==> config.mk <==
export PLATFORM = asap7
export DESIGN_NAME = trig_emulator
export DESIGN_NICKNAME = d
export VERILOG_FILES = /design/src/rtl/trig_emulator.sv
export SDC_FILE = /design/constraint.sdc
export NUM_CORES = 1
export LEC_CHECK = 0
export ABC_AREA = 0
export BUFFER_PORTS_ARGS = -buffer_cell BUFx2_ASAP7_75t_R
export CORE_AREA = 3 3 17.2 17.4
export CORNER = BC
export CTS_BUF_LIST = BUFx4_ASAP7_75t_R BUFx8_ASAP7_75t_R
export DETAILED_ROUTE_END_ITERATION = 16
export DIE_AREA = 0 0 20.2 20.4
export PLACE_DENSITY = 0.55
export SETUP_SLACK_MARGIN = 2.0
export SLEW_MARGIN = 10
export SYNTH_ARGS = -nofsm -noshare
export SYNTH_HDL_FRONTEND = slang
export SYNTH_SLANG_ARGS = --single-unit
==> constraint.sdc <==
# times in ps, capacitances in fF
create_clock -name clk -period 260 [get_ports clk]
set_input_delay 26 -clock clk [delete_from_list [all_inputs] [get_ports clk]]
set_output_delay 26 -clock clk [all_outputs]
set_load 1 [all_outputs]
==> src/rtl/trig_emulator.sv <==
// rtl/trig_emulator.sv - emulated spill/trigger pattern generator; TRIGEMU_RANDOM_EN adds LFSR jitter to GAP
module trig_emulator #(
    parameter int PULSEW = 4,
    parameter int CYCLEW = 320,
    parameter int MINGAP = 64
) (
    input  logic        clk,
    input  logic        rst_n,
    input  logic        enable,
    input  logic [15:0] period,
    input  logic [15:0] nburst,
    input  logic        cyclereq,
    output logic        trigemu,
    output logic        busy,
    output logic [15:0] spillcnt,
    output logic [15:0] trigcnt
);

    typedef enum logic [2:0] {IDLE, CYCLE, CGAP, PULSE, GAP} state_t;

    state_t      state;
    state_t      next_state;
    logic [16:0] timer;
    logic [16:0] load_val;
    logic [15:0] period_l;
    logic [15:0] nburst_l;
    logic        pending;
    logic [15:0] gap_g;
    logic [16:0] gap_len;

    assign gap_g = (period_l > 16'(MINGAP)) ? period_l : 16'(MINGAP);
    assign busy  = (state != IDLE);

`ifdef TRIGEMU_RANDOM_EN
    logic [15:0] lfsr;

    always_ff @(posedge clk) begin
        if (!rst_n) begin
            lfsr <= 16'hACE1;
        end else begin
            lfsr <= {lfsr[14:0], lfsr[15] ^ lfsr[13] ^ lfsr[12] ^ lfsr[10]};
        end
    end

    assign gap_len = {1'b0, gap_g} + {11'd0, lfsr[5:0]};
`else
    assign gap_len = {1'b0, gap_g};
`endif

    // A cyclereq arriving on the last GAP clock still redirects to CYCLE.
    always_comb begin
        next_state = state;
        case (state)
            IDLE:  if (enable) next_state = CYCLE;
            CYCLE: if (timer == 17'd0) next_state = CGAP;
            CGAP: begin
                if (timer == 17'd0) begin
                    if (nburst_l != 16'd0) next_state = PULSE;
                    else                   next_state = enable ? CYCLE : IDLE;
                end
            end
            PULSE: if (timer == 17'd0) next_state = GAP;
            GAP: begin
                if (timer == 17'd0) begin
                    if (!enable)
                        next_state = IDLE;
                    else if (trigcnt == nburst_l || pending || cyclereq)
                        next_state = CYCLE;
                    else
                        next_state = PULSE;
                end
            end
            default: next_state = IDLE;
        endcase
    end

    always_comb begin
        load_val = 17'd0;
        case (next_state)
            CYCLE:   load_val = 17'(CYCLEW - 1);
            CGAP:    load_val = {1'b0, gap_g} - 17'd1;
            PULSE:   load_val = 17'(PULSEW - 1);
            GAP:     load_val = gap_len - 17'd1;
            default: load_val = 17'd0;
        endcase
    end

    always_ff @(posedge clk) begin
        if (!rst_n) begin
            state    <= IDLE;
            timer    <= 17'd0;
            trigemu  <= 1'b0;
            spillcnt <= 16'd0;
            trigcnt  <= 16'd0;
            pending  <= 1'b0;
            period_l <= 16'd0;
            nburst_l <= 16'd0;
        end else begin
            state   <= next_state;
            trigemu <= (state == CYCLE) || (state == PULSE);
            if (cyclereq && state != IDLE) pending <= 1'b1;
            if (next_state != state) begin
                timer <= load_val;
                if (next_state == CYCLE) begin
                    period_l <= period;
                    nburst_l <= nburst;
                    pending  <= 1'b0;
                end
                if (state == CYCLE) begin
                    spillcnt <= spillcnt + 16'd1;
                    trigcnt  <= 16'd0;
                end
                if (state == PULSE && trigcnt != 16'hFFFF) trigcnt <= trigcnt + 16'd1;
            end else if (timer != 17'd0) begin
                timer <= timer - 17'd1;
            end
        end
    end

endmodule

==> key figures, run 1 <==
Critical path
  – Worst setup path start: timer[4]
  – Launching element type of the critical path: flip-flop
  – Category of the critical setup timing path: reg -> reg
  – Cell chain of the critical path: BUFx3 > AND5x2 > AND4x1 > AND2x2 > MAJx2 > AO21x2 > AOI21x1 > BUFx6f > OR4x1 > AOI211x1
  – Crit path capture type: flip-flop
  – FF-to-FF setup slack: 3 ps
  – Cell with the biggest individual delay on the critical path: DFFHQNx1_ASAP7_75t_R
  – Arrival time of the worst setup path: 293 ps
  – Beginning of the worst register-to-register path: timer[4]
  – Logic depth of the worst register-to-register path: 10
  – Termination of the worst setup path: trigcnt[15]
  – Stage delay of the slowest cell on the critical path: 41 ps
  – Top fanout value on the critical path: 10
  – CP Data Required Time: 296 ps
  – Endpoint of the most critical register-to-register path: trigcnt[15]

Timing
  – Worst Hold Margin: 2.97 ps
  – Least-Margin Pin Slew: 67.4 ps
  – RSZ-0062 raised after global routing: yes
  – Pins Over Slew Limit: 0
  – Minimum clock period: 257 ps
  – Period utilisation layout: 98.8%
  – Setup Total Neg Slack: 0 ps
  – Peak clock frequency supported by timing: 3890 MHz
  – Setup slack after layout: 2.99 ps
  – Clock Skews: 4.02 ps
  – Hold violation count in the final report: 0
  – Final setup viols: 0
  – Max transition margin: 78.9%

Synthesis
  – Post-synthesis async set-or-reset flop share: 0%
  – Post-synthesis cell type with the largest combined area: DFFHQNx1_ASAP7_75t_R
  – Nets in the synthesized netlist: 570
  – Netlist cell types: 30
  – Commonest cells in the synthesized netlist: DFFHQNx1_ASAP7_75t_R (86), NAND2x1_ASAP7_75t_R (50), INVx1_ASAP7_75t_R (43)
  – Yosys top cell area share: 36.4%
  – Cell types occupying the most area after synthesis: DFFHQNx1_ASAP7_75t_R (36%), XNOR2x2_ASAP7_75t_R (9.1%), NAND2x1_ASAP7_75t_R (6.3%), OA211x2_ASAP7_75t_R (6.3%), AND3x1_ASAP7_75t_R (5.0%)
  – #FFs+latches synth: 86
  – Mapped Avg Cell Area: 0.129 um^2
  – Cells after Synth: 534
  – Seq/Total Area, Yosys: 36.4%
  – Yosys synthesis warning count: 1
  – Syn Std Cell Area: 68.9 um^2
  – Most used standard cell by instance count after synthesis: DFFHQNx1_ASAP7_75t_R
  – Primary FF master, synth: DFFHQNx1_ASAP7_75t_R

Detailed routing
  – First-pass iteration count of the detailed router: 3
  – Total number of vias: 5,557
  – Wire length per cell: 2.07 um
  – DRC marker count from the first detailed-route iteration: 100
  – Post-Route WL: 1700 um
  – Post-route ant nets: 0
  – Detailed-route DRC error count: 0
  – Via/cell ratio: 6.76

Placed design
  – Placed Cells: 763
  – Post-Place Cell Area: 82.9 um^2
  – Count of input and output buffers: 69
  – Placement Setup Slack: -6.57 ps
  – Weighted congestion at the end of routability-driven global placement: 0.550
  – HPWL after detailed placement: 1340 um

Power
  – Worst-case vdd ir drop: 7330 uV
  – P_leak: 64.2 nW
  – Sum of internal, switching and leakage power: 2.52 mW
  – Power per unit of standard cell area: 28,500 mW/mm^2

CTS
  – Clock latency at the later pin of the worst-skew pair: 49 ps
  – TritonCTS clock tree: built
  – Clock tree sinks: 86
  – Reg clk slew, reported paths: 19 ps
  – Cell at the root of the clock tree: BUFx4_ASAP7_75t_R
  – Number of levels in the clock H-tree: 3
  – CTS Buffer Depth: 2
  – Total clock buffers created by CTS: 9

Job
  – Max-cap violation count: 0

Cells and area
  – Post-layout nets: 749
  – Core utilization of the finished layout: 44.5%
  – Final std cells w/o fill: 822
  – Layout Area Growth over Synthesis: 28.2%
  – Number of antenna cells inserted: 0
  – Filler Cell Count: 1,052
  – Final Instance Area: 88.3 um^2
  – Layout cell share with drive strength beyond 1: 52.4%

GRT
  – First-pass GRT wire length: 2630 um
  – Largest net degree at the start of global routing: 36
  – Grt ovf: 0
  – Via count of the first global-routing pass: 5,140
  – Total global-route track usage: 4.93%

Die
  – Number of placed I/O pins: 70
  – Starting utilization of the core area: 34.7%
  – Number of core rows: 52
  – Core Footprint: 199 um^2
  – DIE WIDTH: 20.2 um
  – Die Height: 20.4 um
  – Total die area: 412 um^2

Worst hold path
  – Hold Path Cell Cnt: 3
  – Hold crit path type: in -> reg

Outcome
  – Status: finished clean
==> kinds of logic after synthesis <==
kind of cell    after synthesis  synth area share (%)
simple gates                206                  27.7
fa+ha+maj                     1                 0.190
flops                        86                  36.4
buf+inv                      71                  5.73
compound gates              128                  20.2
xor+xnor                     42                  9.79
==> worst max-delay path, delay by kind of cell, from the launching register on <==
family | cells | cell delay (ps)
compound gates | 3 | 46
fa+ha+maj | 1 | 19
buf+inv | 2 | 34
flops | 1 | 41
simple gates | 4 | 102
==> sequential cells by signal, summed over array words and instances, names as in the netlist <==
name / count
spillcnt: 16
period_l: 16
state: 3
nburst_l: 16
timer: 17
trigcnt: 16
trigemu: 1
pending: 1
==> cell usage in the layout (no fill, tap or decap), drive strengths merged, types with 13 or more instances in the layout <==
| cell | n |
|---|---|
| BUF | 209 |
| DFFHQN | 86 |
| NAND2 | 50 |
| INV | 46 |
| XNOR2 | 40 |
| AND3 | 39 |
| OA211 | 37 |
| AND2 | 33 |
| AO21 | 27 |
| OA21 | 26 |
| AND4 | 22 |
| OR3 | 15 |
| OR2 | 13 |
| AO32 | 13 |
==> worst min-delay path by stage <==
stage               startpoint          end
detailed placement   timer[16]    timer[16]
global placement     timer[16]    timer[16]
CTS                   cyclereq      pending
global route          cyclereq      pending
finish                cyclereq      pending
floorplan            nburst[0]  nburst_l[0]
==> per-layer routing <==
layer	up-vias	part of all wire [%]	wire, um	track usage, %
M2	3014	44	745	11.7
M5	0	2.2	38	1.35
M1	2255	-	-	-
M7	-	0	0	0
M3	254	43	737	8.68
M6	0	0	0	0
M4	34	10	177	2.40
==> what timing repair did <==
action / CTS / global route
endpoints found under the hold margin: 32 / 0
resized for setup: 1 / 9
cloned: 0 / 1
setup buffers: 1 / 9
endpoints found under the setup margin: 4 / 36
hold buffers: 32 / 0
pin swaps: 0 / 12
==> where the power goes <==
| group | leakage (nW) | switching, mW | internal, mW | total, mW |
|---|---|---|---|---|
| Clock | 1.41 | 0.172 | 0.156 | 0.328 |
| Sequential | 14.0 | 0.0875 | 0.697 | 0.785 |
| Combinational | 48.8 | 0.589 | 0.818 | 1.41 |
==> cell type report <==
cell class / count / area [um^2] / share of cell area, %
clock buffers: 13 / 1.62 / 1.83
clock inverters: 3 / 0.190 / 0.215
inverters: 43 / 1.88 / 2.13
multi-input cells: 377 / 40.3 / 45.7
flip-flops and latches: 86 / 25.1 / 28.4
well taps: 104 / 3.03 / 3.43
repair buffers: 196 / 16.2 / 18.3
Power figures use the tool's default switching activity.
==> run 2: changes to the inputs <==
- PLACE_DENSITY: 0.55 -> 0.6
==> key figures, run 2 (synthesized netlist as in run 1, its figures left out) <==
Critical path
  – Crit path capture type: flip-flop
  – Crit-path leading delay family: simple AND/OR/NAND/NOR gates
  – Top fanout value on the critical path: 10
  – Combined buffer and inverter count along the critical path: 2
  – Category of the critical setup timing path: reg -> reg
  – CP Data Required Time: 296 ps
  – Arrival time of the worst setup path: 297 ps
  – Cell with the biggest individual delay on the critical path: DFFHQNx1_ASAP7_75t_R
  – Stage delay of the slowest cell on the critical path: 44 ps
  – Launching element type of the critical path: flip-flop
  – Cell chain of the critical path: BUFx3 > AND5x2 > AND4x1 > AND2x2 > MAJx2 > AO21x2 > AOI21x1 > BUFx6f > OR4x1 > AOI211x1

Power
  – P_leak: 65.1 nW
  – Worst-case vdd ir drop: 6920 uV
  – Power per unit of standard cell area: 28,400 mW/mm^2

Timing
  – Clock Skews: 3.33 ps
  – Final setup viols: 2
  – Setup slack after layout: -0.776 ps
  – Minimum clock period: 261 ps
  – RSZ-0062 raised after global routing: yes
  – Pins Over Slew Limit: 0
  – Max transition margin: 73.5%
  – Hold violation count in the final report: 0
  – Least-Margin Pin Slew: 84.8 ps
  – Peak clock frequency supported by timing: 3830 MHz
  – Period utilisation layout: 100%

Detailed routing
  – Via/cell ratio: 6.72
  – M4 WL: 165 um
  – Detailed-route DRC error count: 0
  – Wire length per cell: 2.08 um
  – Post-route ant nets: 0
  – Post-Route WL: 1720 um
  – DRC marker count from the first detailed-route iteration: 123
  – Total routed wire length on the M2 layer: 723 um
  – Total number of vias: 5,574
  – First-pass iteration count of the detailed router: 4
  – Routed length on M3: 777 um

GRT
  – Total global-route track usage: 4.93%
  – Grt ovf: 0
  – First-pass GRT wire length: 2650 um
  – Via count of the first global-routing pass: 5,241
  – Largest net degree at the start of global routing: 29

Cells and area
  – Most common cell after layout, fill and taps aside: BUFx2_ASAP7_75t_R
  – Number of flip-flops in the largest register: 17
  – Final Instance Area: 89.2 um^2
  – Final std cells w/o fill: 830
  – Most frequent cells in the layout: BUFx2_ASAP7_75t_R (104), BUFx3_ASAP7_75t_R (91), DFFHQNx1_ASAP7_75t_R (86)
  – Number of antenna cells inserted: 0
  – Layout Area Growth over Synthesis: 29.4%
  – Post-layout nets: 757
  – Layout cell share with drive strength beyond 1: 53.4%
  – Register with the highest flop count: timer

Die
  – Starting utilization of the core area: 34.7%
  – DIE WIDTH: 20.2 um
  – Core Footprint: 199 um^2
  – Number of core rows: 52
  – Total die area: 412 um^2
  – Die Height: 20.4 um
  – Number of placed I/O pins: 70

Worst hold path
  – Hold crit path type: in -> reg

CTS
  – TritonCTS clock tree: built
  – CTS Buffer Depth: 2
  – Clock latency at the later pin of the worst-skew pair: 49 ps
  – Cell at the root of the clock tree: BUFx4_ASAP7_75t_R
  – Reg clk slew, reported paths: 20 ps
  – Clock tree sinks: 86
  – Number of levels in the clock H-tree: 3
  – Total clock buffers created by CTS: 9

Placed design
  – Count of input and output buffers: 69
  – HPWL after detailed placement: 1360 um
  – Post-Place Cell Area: 83.1 um^2
  – Weighted congestion at the end of routability-driven global placement: 0.548
  – Placed Cells: 766

Outcome
  – Status: finished with violations
  – Failing checks: negative setup slack

Job
  – Max-cap violation count: 0
-- run 2: timing repair --
| action | 4_1_cts | 5_1_grt |
|---|---|---|
| setup endpoints to repair | 18 | 60 |
| pin swaps | 6 | 12 |
| hold buffers | 33 | 0 |
| setup buffers | 6 | 5 |
| endpoints found under the hold margin | 33 | 0 |
| cloned | 0 | 4 |
| gates resized for setup | 7 | 10 |
-- run 2: layout make-up --
| type | instances | area [um^2] |
|---|---|---|
| multi-input combinational | 378 | 40.8 |
| timing repair buffer | 203 | 16.7 |
| tap | 104 | 3.03 |
| inverter | 43 | 1.88 |
| clock buffer | 14 | 1.57 |
| clock inverter | 2 | 0.190 |
| fill | 1003 | 109 |
| sequential | 86 | 25.1 |
-- run 2: layer usage --
layer | part of all wire (%) | global-route usage (%)
M6 | 0 | 0
M2 | 42 | 11.6
M4 | 9.6 | 1.82
M5 | 3.4 | 1.64
M3 | 45 | 8.95
M7 | 0 | 0
-- run 2: path summary, 6_finish.rpt --
path,endpoint,depth (start not counted),from,slack [ps]
hold reg to reg,trigemu,1,state[2],48
setup / recovery,trigcnt[15],10,timer[3],-0.8
setup reg to reg,trigcnt[15],10,timer[3],-0.8
hold / removal,nburst_l[12],3,nburst[12],7
-- run 2: where the power goes --
part	switching [mW]	total [mW]	internal (mW)
clock network	0.175	0.325	0.150
logic	0.608	1.43	0.822
registers	0.0851	0.782	0.697
-- run 2: tightest hold or removal path, cell delays in order --
cell and delay, ps:
BUFx2_ASAP7_75t_R 10, BUFx2_ASAP7_75t_R 12, OA211x2_ASAP7_75t_R 21
-- run 2: through the flow --
step	util (%)	total power, mW	setup WS, ps	setup TNS, ps	hold WS, ps
global route	44.9	2.62	-6.65	-108	4.32
global placement	41.8	2.12	-5.36	-19.2	45.8
detailed placement	41.8	2.13	-7.34	-39.6	46.6
finish	44.9	2.54	-0.776	-1.31	6.65
CTS	44.3	2.49	-1.36	-1.36	4.64
floorplan	-	1.86	-16.4	-36.4	37.1
==> run 3: changes to the inputs <==
- CORE_AREA: 3 3 17.2 17.4 -> 3 3 16.3 16.5
- DIE_AREA: 0 0 20.2 20.4 -> 0 0 19.3 19.5
- PLACE_DENSITY: 0.6 -> 0.66
==> key figures, run 3 (synthesized netlist as in run 1, its figures left out) <==
Placed design
  – Weighted congestion at the end of routability-driven global placement: 0.566
  – HPWL after detailed placement: 1300 um
  – Placed Cells: 748
  – Count of input and output buffers: 69
  – Post-Place Cell Area: 81.9 um^2

Cells and area
  – Most frequent cells in the layout: BUFx2_ASAP7_75t_R (103), DFFHQNx1_ASAP7_75t_R (85), BUFx3_ASAP7_75t_R (76)
  – Final std cells w/o fill: 806
  – Number of flip-flops in the largest register: 17
  – Register with the highest flop count: timer
  – Post-layout nets: 740
  – Number of antenna cells inserted: 0
  – Layout Area Growth over Synthesis: 26.3%
  – Core utilization of the finished layout: 49.7%
  – Layout cell share with drive strength beyond 1: 52.0%
  – Register cell area after layout: 25.1 um^2
  – Most common cell after layout, fill and taps aside: BUFx2_ASAP7_75t_R
  – Multi-input combinational cell area: 40.4 um^2
  – Filler Cell Count: 902
  – Final Instance Area: 87.1 um^2

Critical path
  – Top fanout value on the critical path: 10
  – Arrival time of the worst setup path: 292 ps
  – CP Data Required Time: 296 ps
  – Worst setup path start: timer[4]
  – Crit path capture type: flip-flop
  – Category of the critical setup timing path: reg -> reg
  – Beginning of the worst register-to-register path: timer[4]
  – Launching element type of the critical path: flip-flop

CTS
  – CTS Buffer Depth: 2
  – Reg clk slew, reported paths: 20 ps
  – Clock tree sinks: 86
  – TritonCTS clock tree: built
  – Total clock buffers created by CTS: 9
  – Number of levels in the clock H-tree: 3
  – Clock latency at the later pin of the worst-skew pair: 49 ps
  – Cell at the root of the clock tree: BUFx4_ASAP7_75t_R

Detailed routing
  – Detailed-route DRC error count: 0
  – DRC marker count from the first detailed-route iteration: 101
  – First-pass iteration count of the detailed router: 4
  – Total number of vias: 5,536
  – Via/cell ratio: 6.87
  – Wire length per cell: 2.02 um
  – Post-Route WL: 1630 um
  – Post-route ant nets: 0

Timing
  – Final setup viols: 0
  – Minimum clock period: 256 ps
  – Peak clock frequency supported by timing: 3900 MHz
  – Clock Skews: 3.99 ps
  – RSZ-0062 raised after global routing: yes
  – Pins Over Slew Limit: 0
  – Hold violation count in the final report: 0
  – Least-Margin Pin Slew: 93.0 ps
  – Period utilisation layout: 98.6%
  – Worst Hold Margin: 4.21 ps
  – Max transition margin: 70.9%

Job
  – Max-cap violation count: 0

Die
  – Starting utilization of the core area: 39.4%
  – Number of core rows: 49
  – Die Height: 19.5 um
  – Number of placed I/O pins: 70
  – Core Footprint: 175 um^2
  – Total die area: 376 um^2
  – DIE WIDTH: 19.3 um

GRT
  – First-pass GRT wire length: 2570 um
  – Total global-route track usage: 5.20%
  – Grt ovf: 0
  – Via count of the first global-routing pass: 5,160
  – Largest net degree at the start of global routing: 35

Outcome
  – Status: finished clean

Worst hold path
  – Hold crit path type: in -> reg
  – Startpoint of the most critical hold path: cyclereq

Power
  – Sum of internal, switching and leakage power: 2.44 mW
  – Worst-case vdd ir drop: 7160 uV
  – P_leak: 62.8 nW
  – Power per unit of standard cell area: 28,000 mW/mm^2
-- run 3: cell count changes in the layout (fill, tap and decap cells not counted), sizes merged --
cell / previous run / this run
BUF: 217 / 198
INV: 45 / 47
AND4: 23 / 22
-- run 3: final cells by class --
| class | count | share of cell area (%) |
|---|---|---|
| timing repair buffer | 187 | 17.6 |
| inverter | 43 | 2.16 |
| multi-input combinational | 377 | 46.5 |
| clock inverter | 4 | 0.318 |
| tap | 98 | 3.28 |
| clock buffer | 11 | 1.37 |
| sequential | 86 | 28.8 |
-- run 3: per-layer routing --
| layer | GRT usage [%] | up-vias | routed length, um |
|---|---|---|---|
| M7 | 0 | - | 0 |
| M6 | 0 | 0 | 0 |
| M5 | 1.48 | 0 | 48 |
| M4 | 2.34 | 43 | 174 |
| M3 | 9.10 | 273 | 703 |
| M2 | 12.6 | 2984 | 702 |
| M1 | - | 2236 | - |
-- run 3: worst paths after layout --
path         depth (start not counted)     endpoint  slack (ps)
max                                  9  trigcnt[15]           4
min reg2reg                          2    timer[16]          45
max reg2reg                          9  trigcnt[15]           4
min                                  3      pending           4
-- run 3: report_power, final --
part	internal, mW	switching, mW	total [mW]
clock network	0.116	0.171	0.287
logic	0.786	0.570	1.36
registers	0.697	0.0971	0.794
-- run 3: worst max-delay path, stage by stage (launching register included) --
cell and delay, ps:
DFFHQNx1_ASAP7_75t_R 48, AND5x2_ASAP7_75t_R 33, AND4x1_ASAP7_75t_R 25, AND2x2_ASAP7_75t_R 19, MAJx2_ASAP7_75t_R 20, AO21x2_ASAP7_75t_R 23
AOI21x1_ASAP7_75t_R 14, BUFx6f_ASAP7_75t_R 18, OR4x1_ASAP7_75t_R 29, AOI211x1_ASAP7_75t_R 13
-- run 3: metrics by stage --
step	setup WS (ps)	TNS (ps)
after global placement	-2.58	-6.82
after floorplan	-16.4	-36.4
after detailed placement	-5.64	-23.1
after CTS	-1.57	-1.57
after global routing	-2.68	-8.34
final	3.73	0
-- run 3: repair_timing --
action,4_1_cts,5_1_grt
endpoints found under the setup margin,3,50
endpoints found under the hold margin,32,0
hold buffers,32,0
resized for setup,2,10
pin swaps,3,13
gates cloned,0,2
setup buffers,0,9
